`config.mk`:
```
export PLATFORM = ihp-sg13g2
export DESIGN_NAME = instr_fetch_unit
export DESIGN_NICKNAME = d
export VERILOG_FILES = /design/src/rtl/instr_fetch_unit.sv
export SDC_FILE = /design/constraint.sdc
export NUM_CORES = 1
export LEC_CHECK = 0
export ABC_AREA = 1
export BUFFER_PORTS_ARGS = -buffer_cell sg13g2_buf_1
export CAP_MARGIN = 15
export CORE_ASPECT_RATIO = 1.2
export CORE_MARGIN = 22
export CORE_UTILIZATION = 50
export DETAILED_ROUTE_END_ITERATION = 7
export PLACE_DENSITY = 0.75
export SLEW_MARGIN = 20
export SYNTH_ARGS = -nofsm -noshare
export SYNTH_HDL_FRONTEND = slang
export SYNTH_SLANG_ARGS = --single-unit
```
`constraint.sdc`:
```
create_clock -name clk -period 1.22 [get_ports clk]
set_input_delay 0 -clock clk [delete_from_list [all_inputs] [get_ports clk]]
set_output_delay 0 -clock clk [all_outputs]
set_load 0.05 [all_outputs]
```
`src/rtl/instr_fetch_unit.sv`:
```
// Instruction fetch stage: PC, one RAM read per cycle, 2-entry instruction buffer toward decode.
// Optional FETCH_FAST_REDIRECT_EN: issue the redirect target in the redirect cycle itself.
module instr_fetch_unit #(
    parameter int ADDR_W = 6,
    parameter int DATA_W = 16,
    parameter logic [ADDR_W-1:0] RESET_PC = '0
) (
    input  logic              clk,
    input  logic              rst_n,
    input  logic              ce,
    input  logic              halt,
    input  logic              redirect,
    input  logic [ADDR_W-1:0] redirect_pc,
    output logic [ADDR_W-1:0] ram_add,
    output logic              ram_r_w,
    output logic              ram_enable,
    output logic              ram_ce,
    input  logic [DATA_W-1:0] ram_data_out,
    output logic [DATA_W-1:0] instr,
    output logic [ADDR_W-1:0] instr_pc,
    output logic              instr_valid,
    input  logic              instr_ready
);

    logic [ADDR_W-1:0] pc_q, pc_d;
    logic              inflight_q, inflight_d;
    logic [ADDR_W-1:0] inflightPc_q, inflightPc_d;
    logic [1:0]        count_q, count_d;
    logic              rdPtr_q, rdPtr_d;
    logic              wrPtr_q, wrPtr_d;
    logic [DATA_W-1:0] fifoData_q [2];
    logic [DATA_W-1:0] fifoData_d [2];
    logic [ADDR_W-1:0] fifoPc_q [2];
    logic [ADDR_W-1:0] fifoPc_d [2];

    logic              pop;
    logic              push;
    logic              credit;
    logic              issue;
    logic [ADDR_W-1:0] issueAddr;
    logic [2:0]        occupancy;

    assign instr_valid = (count_q != 2'd0);
    assign instr       = fifoData_q[rdPtr_q];
    assign instr_pc    = fifoPc_q[rdPtr_q];
    assign ram_r_w     = 1'b0;
    assign ram_ce      = ce;

    // Credit counts buffered plus in-flight entries so a returning read always has a slot.
    assign occupancy = {1'b0, count_q} + {2'b00, inflight_q} - {2'b00, instr_valid & instr_ready};
    assign credit    = (occupancy < 3'd2);
    assign pop       = instr_valid & instr_ready & ~redirect;
    assign push      = inflight_q & ~redirect;

    // rst_n gates the request so ram_enable drops the moment reset is asserted.
`ifdef FETCH_FAST_REDIRECT_EN
    assign issue     = rst_n & ~halt & (redirect | credit);
    assign issueAddr = redirect ? redirect_pc : pc_q;
`else
    assign issue     = rst_n & ~halt & ~redirect & credit;
    assign issueAddr = pc_q;
`endif

    assign ram_enable = issue;
    assign ram_add    = issue ? issueAddr : pc_q;

    always_comb begin
        pc_d         = pc_q;
        inflight_d   = inflight_q;
        inflightPc_d = inflightPc_q;
        count_d      = count_q;
        rdPtr_d      = rdPtr_q;
        wrPtr_d      = wrPtr_q;
        fifoData_d   = fifoData_q;
        fifoPc_d     = fifoPc_q;
        if (ce) begin
            if (redirect) begin
                count_d    = 2'd0;
                rdPtr_d    = 1'b0;
                wrPtr_d    = 1'b0;
                pc_d       = redirect_pc;
                inflight_d = 1'b0;
            end else begin
                if (push) begin
                    fifoData_d[wrPtr_q] = ram_data_out;
                    fifoPc_d[wrPtr_q]   = inflightPc_q;
                    wrPtr_d             = ~wrPtr_q;
                end
                if (pop) begin
                    rdPtr_d = ~rdPtr_q;
                end
                count_d = count_q + 2'(push) - 2'(pop);
            end
            if (issue) begin
                pc_d         = ADDR_W'(issueAddr + 1'b1);
                inflight_d   = 1'b1;
                inflightPc_d = issueAddr;
            end else begin
                inflight_d = 1'b0;
            end
        end
    end

    always_ff @(posedge clk or negedge rst_n) begin
        if (!rst_n) begin
            pc_q         <= RESET_PC;
            inflight_q   <= 1'b0;
            inflightPc_q <= '0;
            count_q      <= 2'd0;
            rdPtr_q      <= 1'b0;
            wrPtr_q      <= 1'b0;
            for (int i = 0; i < 2; i++) begin
                fifoData_q[i] <= '0;
                fifoPc_q[i]   <= '0;
            end
        end else begin
            pc_q         <= pc_d;
            inflight_q   <= inflight_d;
            inflightPc_q <= inflightPc_d;
            count_q      <= count_d;
            rdPtr_q      <= rdPtr_d;
            wrPtr_q      <= wrPtr_d;
            fifoData_q   <= fifoData_d;
            fifoPc_q     <= fifoPc_d;
        end
    end

endmodule

```
* Word level (Yosys, flattened, before mapping)
Index checks and enable logic that the tools add are counted.
Word-level totals: bits in registers 61, latch bits 0, RAM bits 0, memory bits (read-only) 0, output and inout bits 32, logic and storage cells 61, memories kept 0
Operators by class: add/sub/neg operators 5, $mul 0, divide/modulo/power cells 0, $lt $le $gt $ge 4, eq/ne operators 0, shift operators 0, multiplexer cells 20, bitwise operators 12, reductions and logical operators 10
Operator list (number):
- $mux W16 | 4
- $mux W6 | 6
- $bwmux W32 | 1
- $demux W16 S1 | 1
- $bwmux W12 | 1
- $reduce_and A2 Y1 | 4
- $reduce_bool A2 Y1 | 4
- $add A6 B1 Y6 const B | 1
- $and A1 B1 Y1 | 6
- $demux W6 S1 | 1
- $mux W1 | 5
- $ge A2 B2 Y1 const B | 2
- $not A1 Y1 | 4
- $not A1 Y2 | 2
- $add A2 B1 Y3 | 1
- $lt A3 B2 Y1 const B | 1
- $reduce_and A3 Y1 | 1
- $sub A3 B1 Y3 | 1
- $add A2 B1 Y2 | 1
- $lt A2 B1 Y1 const B | 1
- $mux W2 | 1
- $sub A2 B1 Y2 | 1
- $logic_and A1 B1 Y1 | 1

* Depth between registers and ports, before layout
Gate-level depths: netlist (run 1).
word-level depth 7, mapped depth 9

* Worst setup path after synthesis (run 1)
Ideal clock, no wire load.
kind flip-flop to flip-flop, start reg pc_q[0], in the netlist issueAddr[0], end reg pc_q[5], in the netlist issueAddr[5], arrival 0.946 ns, required time 1.102 ns, setup slack 0.157 ns, cell stages (with the launch flop) 8, buffers on the path 0, period minus slack after synthesis 1.063 ns, cell sequence dfrbpq_1 > nand2_1 > nor2_1 > nand3_1 > xor2_1 > nand2_1 > nand2_1 > nand2_1
On the way: cells in the longest elaborated chain, start to end 2
Ends and longest elaborated chain:
- start, declared | RTL line 25 | logic [ADDR_W-1:0] pc_q, pc_d;
- start signal, assigned | RTL line 117 | pc_q <= pc_d;
- $add A6 B1 Y6 | RTL line 95 | pc_d = ADDR_W'(issueAddr + 1'b1);
- $mux W6 | RTL line 94 | if (issue) begin
Every way passes these cells. A chain may end at the register's enable or synchronous reset.

* Worst setup path in the final report (run 1)
start reg rdPtr_q, end out instr_pc[2]
On the way: cells in the longest elaborated chain, start to end 4
Ends and longest elaborated chain:
- start, declared | RTL line 29 | logic rdPtr_q, rdPtr_d;
- start signal, assigned | RTL line 121 | rdPtr_q <= rdPtr_d;
- $not A1 Y2 (implied by the code) | RTL line 45 | assign instr_pc = fifoPc_q[rdPtr_q];
- $mux W6 (implied by the code) (3 in series) | RTL line 45
- end, declared | RTL line 20 | output logic [ADDR_W-1:0] instr_pc,
Every way passes these cells. The select of a mux whose other input is x is not followed.

==> results of run 1 <==
## registers in the layout, summed over array words and instances (netlist names)
register	count
count_q	2
fifoData_q	32
fifoPc_q	12
inflightPc_q	6
inflight_q	1
issueAddr	6
rdPtr_q	1
wrPtr_q	1
## synth_stat cells, drive strengths merged
| cell | instances | area (sq um) |
|---|---|---|
| a21oi | 11 | 99.79 |
| mux2 | 22 | 399.2 |
| tielo | 1 | 7.258 |
| nor3 | 2 | 18.14 |
| nand2 | 91 | 693.1 |
| o21ai | 51 | 462.7 |
| nand3 | 5 | 45.36 |
| dfrbpq | 61 | 2988 |
| nand3b | 1 | 12.70 |
| xor2 | 1 | 14.52 |
| nor2b | 1 | 9.072 |
| inv | 31 | 176.0 |
| buf | 19 | 241.3 |
| and3 | 1 | 12.70 |
| xnor2 | 4 | 58.06 |
| nor2 | 19 | 156.0 |
## power breakdown
part	internal (mW)	switching, mW	total (mW)
sequential	3.30	0.164	3.47
combinational	0.486	0.910	1.40
clock	0.993	0.542	1.54
total	4.78	1.62	6.40
## cells in the final DEF (no fill, tap or decap)
cell            n
inv_1          32
nand2_1        82
dlygate4sd3_1  24
buf_1          84
nor3_1          2
inv_4           1
and3_1          1
dfrbpq_1       60
mux2_1         22
buf_2           4
a21oi_1        11
nand2_2         9
buf_4           4
xor2_1          1
inv_2           1
xnor2_1         4
buf_8          17
nor2_2          5
tielo           1
o21ai_1        51
dfrbpq_2        1
nor2b_1         1
nand3b_1        1
nor2_1         14
nand3_1         5
## layer usage
metal / vias to the layer above / GRT usage [%] / part of all wire [%]
Metal5: - / 0 / 0
Metal4: 0 / 0 / 0.80
Metal3: 12 / 9.474 / 43
Metal2: 1032 / 16.04 / 57
Metal1: 1308 / - / -
## layout make-up
class	instances	area [sq um]	share of cell area, %
Sequential cell	61	2990	44.84
Multi-Input combinational cell	209	1981	29.71
Timing Repair Buffer	116	1105	16.57
Clock buffer	17	391.9	5.878
Inverter	31	176.0	2.639
Clock inverter	3	16.33	0.2449
Tie cell	1	7.258	0.1088
## worst max-delay path: cells and delay by family, from the launching register on
family	cells	cell delay (ps)
buf+inv	2	350
flops	1	240
mux	1	180
## logic make-up after synthesis
| logic type | share of synthesized area (%) |
|---|---|
| multiplexers | 7.400 |
| AO/OA/AOI/OAI | 10.43 |
| other | 0.1345 |
| buffers and inverters | 7.736 |
| AND/OR/NAND/NOR | 17.56 |
| XOR/XNOR | 1.345 |
| flip-flops | 55.40 |
## per-stage QoR
stage	utilization [%]	area [sq um]	cells	setup WS [ps]
floorplan	-	5394	321	156.7
global placement	56.45	5851	394	158.6
detailed placement	56.45	5851	394	141.1
CTS	64.20	6655	438	3.805
global route	64.33	6668	438	15.00
finish	64.33	6668	438	125.7
## worst paths after layout
| kind | from | endpoint | slack [ps] | cells after the start |
|---|---|---|---|---|
| max in group asynchronous | rst_n | fifoData_q[2]$_DFFE_PN0P_ | 650 | 4 |
| hold reg to reg | fifoData_q[2]$_DFFE_PN0P_ | fifoData_q[2]$_DFFE_PN0P_ | 290 | 2 |
| setup / recovery | rdPtr_q$_DFFE_PN0P_ | instr_pc[2] | 130 | 3 |
| hold / removal | instr_ready | rdPtr_q$_DFFE_PN0P_ | 30 | 4 |
| setup reg to reg | inflight_q$_DFFE_PN0P_ | fifoPc_q[6]$_DFFE_PN0P_ | 130 | 6 |
| min in group asynchronous | rst_n | fifoData_q[11]$_DFFE_PN0P_ | 40 | 2 |
## timing repair
action | CTS | global route
hold buffers | 24 | 0
resized for setup | 2 | 3
hold endpoints to repair | 43 | 0
endpoints found under the setup margin | 16 | 16
==> reports/qor.csv, run 1 <==
stage;metric;value;unit
drt;route.metal3.wl;3907;microns
drt;via_count_normalized_by_instance_count;5.370;
power_and_ir_drop;p_leak;276.0;nW
timing;whs;26.07;ps
timing;post-route-period-util;89.70;%
clocking;cts.htree.levels;4;
timing;slew-limit-headroom;90.62;%
drt;drtPass1Iterations;4;
clocking;postCtsSetupRepairBufs;0;
global_route;grt_start_max_net_pins;17;
yosys;synthesis.area;5394;sq um
global_route;grtUsageTotal;6.147;%
clocking;path_clk_slew;30;ps
floorplan;core.rowCount;29;
setup_path;critPathMaxFanout;8;
drt;drt_iter0_drc;100;
timing;fanout_violations;1;
floorplan;core_area;10370;sq um
global_route;grt_overflow_total;0;
setup_path;worstPathCellList;buf_4 > mux2_1 > buf_1;
timing;fmax;913.8;MHz
power_and_ir_drop;power.total;6.398;mW
cells_and_area;areaGrowthSynthToFinish;23.61;%
drt;detail_route.drc_violations;0;
global_route;wire_length_of_the_first_global_routing_pass;14820;microns
yosys;synth_warnings;1;
floorplan;die_height;157.8;microns
timing;finalHoldViolations;0;
clocking;ctsRootBufferMaster;buf_4;
floorplan;design.portCount;60;
setup_path;crit_path_top_delay_cell;dfrbpq_2;
floorplan;nWellTaps;0;
yosys;ys_ff_latch;61;
job;max-cap-violations;0;
cells_and_area;post_route_cells_drive_above_1_share;9.589;%
timing;worstMarginPinSlew;235.2;ps
timing;timing.clock.skew;3.418;ps
clocking;clock_tree.buffer_depth;2;
timing;final_max_slew_viols;0;
setup_path;setup.worst_path.end_class;output port;
setup_path;worst_ep_required;1220;ps
placed_design;dp_hpwl;6881;microns
global_route;grt_antenna_before_repair;0;
power_and_ir_drop;max-vdd-ir-drop;12.72;mV
drt;ant_nets;0;
timing;setup_tns;0;ps
cells_and_area;num-fill-cells;518;
drt;dr_total_vias;2352;
clocking;clock_tree_from_tritoncts;built;
setup_path;critPathKind;reg -> out;
drt;routed_length_on_metal4;73;microns
drt;wl_per_instance;20.92;microns
drt;finalWirelength;9161;microns
yosys;mean_instance_size_in_the_synthesized_netlist;16.80;sq um
floorplan;die_outline_width;138.8;microns
clocking;cts_num_sinks;61;
placed_design;globalplace.congestion;0.5150;
yosys;synth-seq-area-share;55.40;%
timing;finalWorstPathRequiredPeriod;1094;ps
drt;route.layer.metal2.wl;5180;microns
clocking;clk-insertion-delay-late;330;ps
clocking;cts_inserted_buffers;17;
cells_and_area;antenna-diode-count;0;
yosys;yosys.cell_types.count;23;
timing;setup_violations;0;
status;violations;max-fanout violations;
yosys;syn_inst;321;
status;result_of_the_run;finished, violations left;
yosys;mappedNetlistNets;349;
placed_design;io_buffers;58;
floorplan;floorplan.initialDensity;52.04;%
setup_path;cpPeakStageDelay;240;ps
setup_path;worst_ep_arrival_time;1090;ps
cells_and_area;layout.nets;465;
global_route;grt_pass1_vias;2491;
setup_path;critPathLaunchType;register;
power_and_ir_drop;pwr_density_cell;959.6;nW/um^2
timing;setup_repair_after_global_routing_missed_its_margin;no;
min_path;hp-class;in -> reg;
floorplan;floorplan.die_area;21900;sq um
No activity file was read; power rests on OpenSTA's default activity.
==> run 2: changes to the inputs <==
--- a/config.mk
+++ b/config.mk
@@ -5,14 +5,13 @@
 export SDC_FILE = /design/constraint.sdc
 export NUM_CORES = 1
 export LEC_CHECK = 0
-export ABC_AREA = 1
 export BUFFER_PORTS_ARGS = -buffer_cell sg13g2_buf_1
 export CAP_MARGIN = 15
 export CORE_ASPECT_RATIO = 1.2
 export CORE_MARGIN = 22
 export CORE_UTILIZATION = 50
 export DETAILED_ROUTE_END_ITERATION = 7
-export PLACE_DENSITY = 0.75
+export PLACE_DENSITY = 0.76
 export SLEW_MARGIN = 20
 export SYNTH_ARGS = -nofsm -noshare
 export SYNTH_HDL_FRONTEND = slang
==> reports/qor.csv, run 2 <==
stage;metric;value;unit;change
floorplan;design.portCount;60;;unchanged
setup_path;worst_ep_arrival_time;1180;ps;was 1090 ps
yosys;synth_commonest_cells;mux2_1, dfrbpq_1, nand2_1;;was nand2_1, dfrbpq_1, o21ai_1
global_route;grt_start_max_net_pins;17;;unchanged
timing;setup_repair_after_global_routing_missed_its_margin;yes;;was no
timing;slew-limit-headroom;90.82;%;was 90.62%
floorplan;die_outline_width;137.5;microns;was 138.8 microns
drt;finalWirelength;9128;microns;was 9161 microns
clocking;clk-insertion-delay-late;330;ps;about the same
setup_path;cpPeakStageDelay;190;ps;was 240 ps
clocking;clock_tree_from_tritoncts;built;;unchanged
floorplan;floorplan.initialDensity;51.35;%;was 52.04%
setup_path;worst_r2r_startpoint;inflight_q$_DFFE_PN0P_;;unchanged
yosys;post_synthesis_compound_gate_area_fraction;5.501;%;was 10.43%
placed_design;globalplace.congestion;0.5413;;was 0.5150
cells_and_area;layout.nets;375;;was 465
setup_path;reg2reg_slack;130;ps;about the same
cells_and_area;areaGrowthSynthToFinish;26.20;%;was 23.61%
floorplan;nWellTaps;0;;unchanged
yosys;mean_instance_size_in_the_synthesized_netlist;23.30;sq um;was 16.80 sq um
power_and_ir_drop;pwr_density_cell;965.2;nW/um^2;was 959.6 nW/um^2
power_and_ir_drop;p_leak;277.1;nW;was 276.0 nW
clocking;cts_inserted_buffers;17;;unchanged
status;result_of_the_run;finished, violations left;;unchanged
timing;setup_violations;0;;unchanged
timing;finalWorstPathRequiredPeriod;1179;ps;was 1094 ps
yosys;synth_warnings;1;;unchanged
timing;post-route-period-util;96.65;%;was 89.70%
floorplan;die_height;156.2;microns;was 157.8 microns
min_path;worst_hold_path_endpoint;issueAddr[2]$_DFFE_PN0P_;;was rdPtr_q$_DFFE_PN0P_
global_route;wire_length_of_the_first_global_routing_pass;14390;microns;was 14,820 microns
cells_and_area;commonest_non_fill_non_tap_cells_in_the_layout;buf_1, mux2_1, dfrbpq_1;;was buf_1, nand2_1, dfrbpq_1
drt;detail_route.drc_violations;0;;unchanged
global_route;grt_antenna_before_repair;0;;unchanged
timing;fmax;848.0;MHz;was 913.8 MHz
power_and_ir_drop;power.total;6.385;mW;was 6.398 mW
placed_design;post_place_cell_area;5706;sq um;was 5851 sq um
timing;worstMarginPinSlew;230.2;ps;was 235.2 ps
cells_and_area;layout.cells.most_common;buf_1;;unchanged
setup_path;critical_path.reg2reg.endpoint;inflightPc_q[4]$_DFFE_PN0P_;;was fifoPc_q[6]$_DFFE_PN0P_
setup_path;crit_family;compound AO/OA/AOI/OAI gates;;was buffers and inverters
yosys;synth_xor_area_share;0.2769;%;was 1.345%
yosys;synthMuxAreaShare;25.27;%;was 7.400%
cells_and_area;largest_registers;fifoData_q (32), fifoPc_q (12);;unchanged
floorplan;floorplan.die_area;21470;sq um;was 21,900 sq um
clocking;ctsRootBufferMaster;buf_4;;unchanged
yosys;synth-seq-area-share;57.01;%;was 55.40%
clocking;cts_num_sinks;61;;unchanged
yosys;synth_area_leader_cell;dfrbpq_1;;unchanged
global_route;grt_pass1_vias;2184;;was 2,491
placed_design;io_buffers;58;;unchanged
cells_and_area;final_area;6615;sq um;was 6668 sq um
min_path;hold_path_depth;6;;was 4
min_path;hp-class;in -> reg;;unchanged
status;violations;max-fanout violations;;unchanged
drt;route.layer.metal2.wl;5052;microns;was 5180 microns
cells_and_area;antenna-diode-count;0;;unchanged
yosys;yosys.cell_types.count;29;;was 23
clocking;clock_tree.buffer_depth;2;;unchanged
drt;wl_per_instance;26.23;microns;was 20.92 microns
setup_path;setup.worst_path.end_class;output port;;unchanged
cells_and_area;fin_cells;348;;was 438
floorplan;core_area;10210;sq um;was 10,370 sq um
yosys;dominant_combinational_cell_family_by_area_after_synthesis;multiplexers;;was simple AND/OR/NAND/NOR gates
timing;fanout_violations;1;;unchanged
drt;routed_length_on_metal4;177;microns;was 73 microns
cells_and_area;finish.utilization;64.81;%;was 64.33%
yosys;ys_ff_latch;61;;unchanged
drt;drt_iter0_drc;93;;was 100
drt;ant_nets;0;;unchanged
setup_path;critPathLaunchType;register;;unchanged
yosys;ys_top_cells_by_area;dfrbpq_1, mux2_1, buf_8, o21ai_1, nand2_1;;was dfrbpq_1, nand2_1, o21ai_1, mux2_1, buf_4
placed_design;dp_hpwl;6788;microns;was 6881 microns
yosys;mappedNetlistNets;253;;was 349
global_route;grt_overflow_total;0;;unchanged
job;max-cap-violations;0;;unchanged
drt;via_count_normalized_by_instance_count;5.986;;was 5.370
yosys;synth-main-ff-cell;dfrbpq_1;;unchanged
placed_design;dp.cells;296;;was 394
cells_and_area;post_route_cells_drive_above_1_share;9.770;%;was 9.589%
global_route;grtUsageTotal;6.123;%;was 6.147%
cells_and_area;flip_flop_count_of_the_largest_register_all_copies_and_words_added;32;;unchanged
clocking;path_clk_slew;30;ps;about the same
timing;finalHoldViolations;0;;unchanged
drt;route.metal3.wl;3898;microns;was 3907 microns
timing;setup_tns;0;ps;unchanged
setup_path;worstPathCellList;nand2b_2 > a21o_1 > a21oi_2 > buf_8 > nor2b_2 > buf_8;;was buf_4 > mux2_1 > buf_1
yosys;syn_inst;225;;was 321
setup_path;crit_top_cell;buf_8;;
setup_path;crit_path_top_delay_cell;dfrbpq_2;;unchanged
setup_path;worst_ep_required;1220;ps;about the same
yosys;synthesis.area;5242;sq um;was 5394 sq um
yosys;synth_simple_gate_area_share;7.477;%;was 17.56%
cells_and_area;largest_register;fifoData_q;;unchanged
clocking;cts.htree.levels;4;;unchanged
setup_path;buffer_and_inverter_count_on_the_worst_path;2;;unchanged
setup_path;r2r_cells;5;;was 6
yosys;yosys.cell_count.top_type;mux2_1;;was nand2_1
setup_path;critPathMaxFanout;5;;was 8
drt;dr_total_vias;2083;;was 2,352
floorplan;core.rowCount;29;;unchanged
min_path;holdCritStartpoint;halt;;was instr_ready
drt;maxUsedRoutingLayer;Metal4;;unchanged
timing;final_max_slew_viols;0;;unchanged
yosys;synth.top_cell.area_share;57.01;%;was 55.40%
setup_path;critPathKind;reg -> out;;unchanged
power_and_ir_drop;max-vdd-ir-drop;4.456;mV;was 12.72 mV
drt;drtPass1Iterations;4;;unchanged
timing;timing.clock.skew;2.980;ps;was 3.418 ps
## run 2: logic make-up (layout without fill, tap and decap cells)
family / after synthesis / in the layout
buffers and inverters: 18 / 141
XOR/XNOR: 1 / 1
multiplexers: 73 / 73
AO/OA/AOI/OAI: 27 / 27
other: 1 / 1
flip-flops: 61 / 61
AND/OR/NAND/NOR: 44 / 44
## run 2: tightest hold or removal path: cells and delay by family
| family | cells | cell delay (ps) |
|---|---|---|
| buf+inv | 2 | 130 |
| simple gates | 2 | 120 |
| compound gates | 2 | 110 |
## run 2: area by class of cell
| type | count | area (sq um) |
|---|---|---|
| clock inverters | 3 | 16.33 |
| flip-flops and latches | 61 | 2992 |
| fillers | 478 | 3593 |
| tie cells | 1 | 7.258 |
| inverters | 5 | 32.66 |
| multi-input cells | 145 | 2023 |
| clock buffers | 17 | 391.9 |
| repair buffers | 116 | 1152 |
## run 2: how the worst max path moves through the flow
stage / from / slack (ps) / to / cells past startpoint
2_1_floorplan: inflight_q$_DFFE_PN0P_ / 140 / inflightPc_q[0]$_DFFE_PN0P_ / 6
3_3_place_gp: inflight_q$_DFFE_PN0P_ / 150 / inflightPc_q[5]$_DFFE_PN0P_ / 5
3_5_place_dp: inflight_q$_DFFE_PN0P_ / 110 / inflightPc_q[4]$_DFFE_PN0P_ / 5
4_1_cts: inflight_q$_DFFE_PN0P_ / 6 / ram_enable / 6
5_1_grt: inflight_q$_DFFE_PN0P_ / -10 / ram_enable / 6
6_report: inflight_q$_DFFE_PN0P_ / 40 / ram_enable / 6
## run 2: power by group
group | switching (mW) | internal, mW
Clock | 0.535 | 0.992
Sequential | 0.160 | 3.25
Combinational | 0.848 | 0.597
Total | 1.54 | 4.84
## run 2: metrics by stage
step / hold WS [ps] / worst slack [ps]
global route: 72.25 / -9.818
detailed placement: 190.8 / 107.7
finish: 73.76 / 40.82
floorplan: 97.01 / 136.3
CTS: 66.39 / 5.919
global placement: 197.0 / 154.3
## run 2: timing repair
action	CTS	global route
resized for setup	6	0
gates cloned	0	0
endpoints found under the setup margin	10	1
pin swaps	0	1
hold buffers	27	0
setup buffers	1	4
hold endpoints to repair	45	0
## run 2: routing by layer
| layer | GRT usage, % | vias up |
|---|---|---|
| Metal1 | - | 1098 |
| Metal4 | 0 | 0 |
| Metal5 | 0 | - |
| Metal2 | 16.68 | 946 |
| Metal3 | 8.920 | 39 |
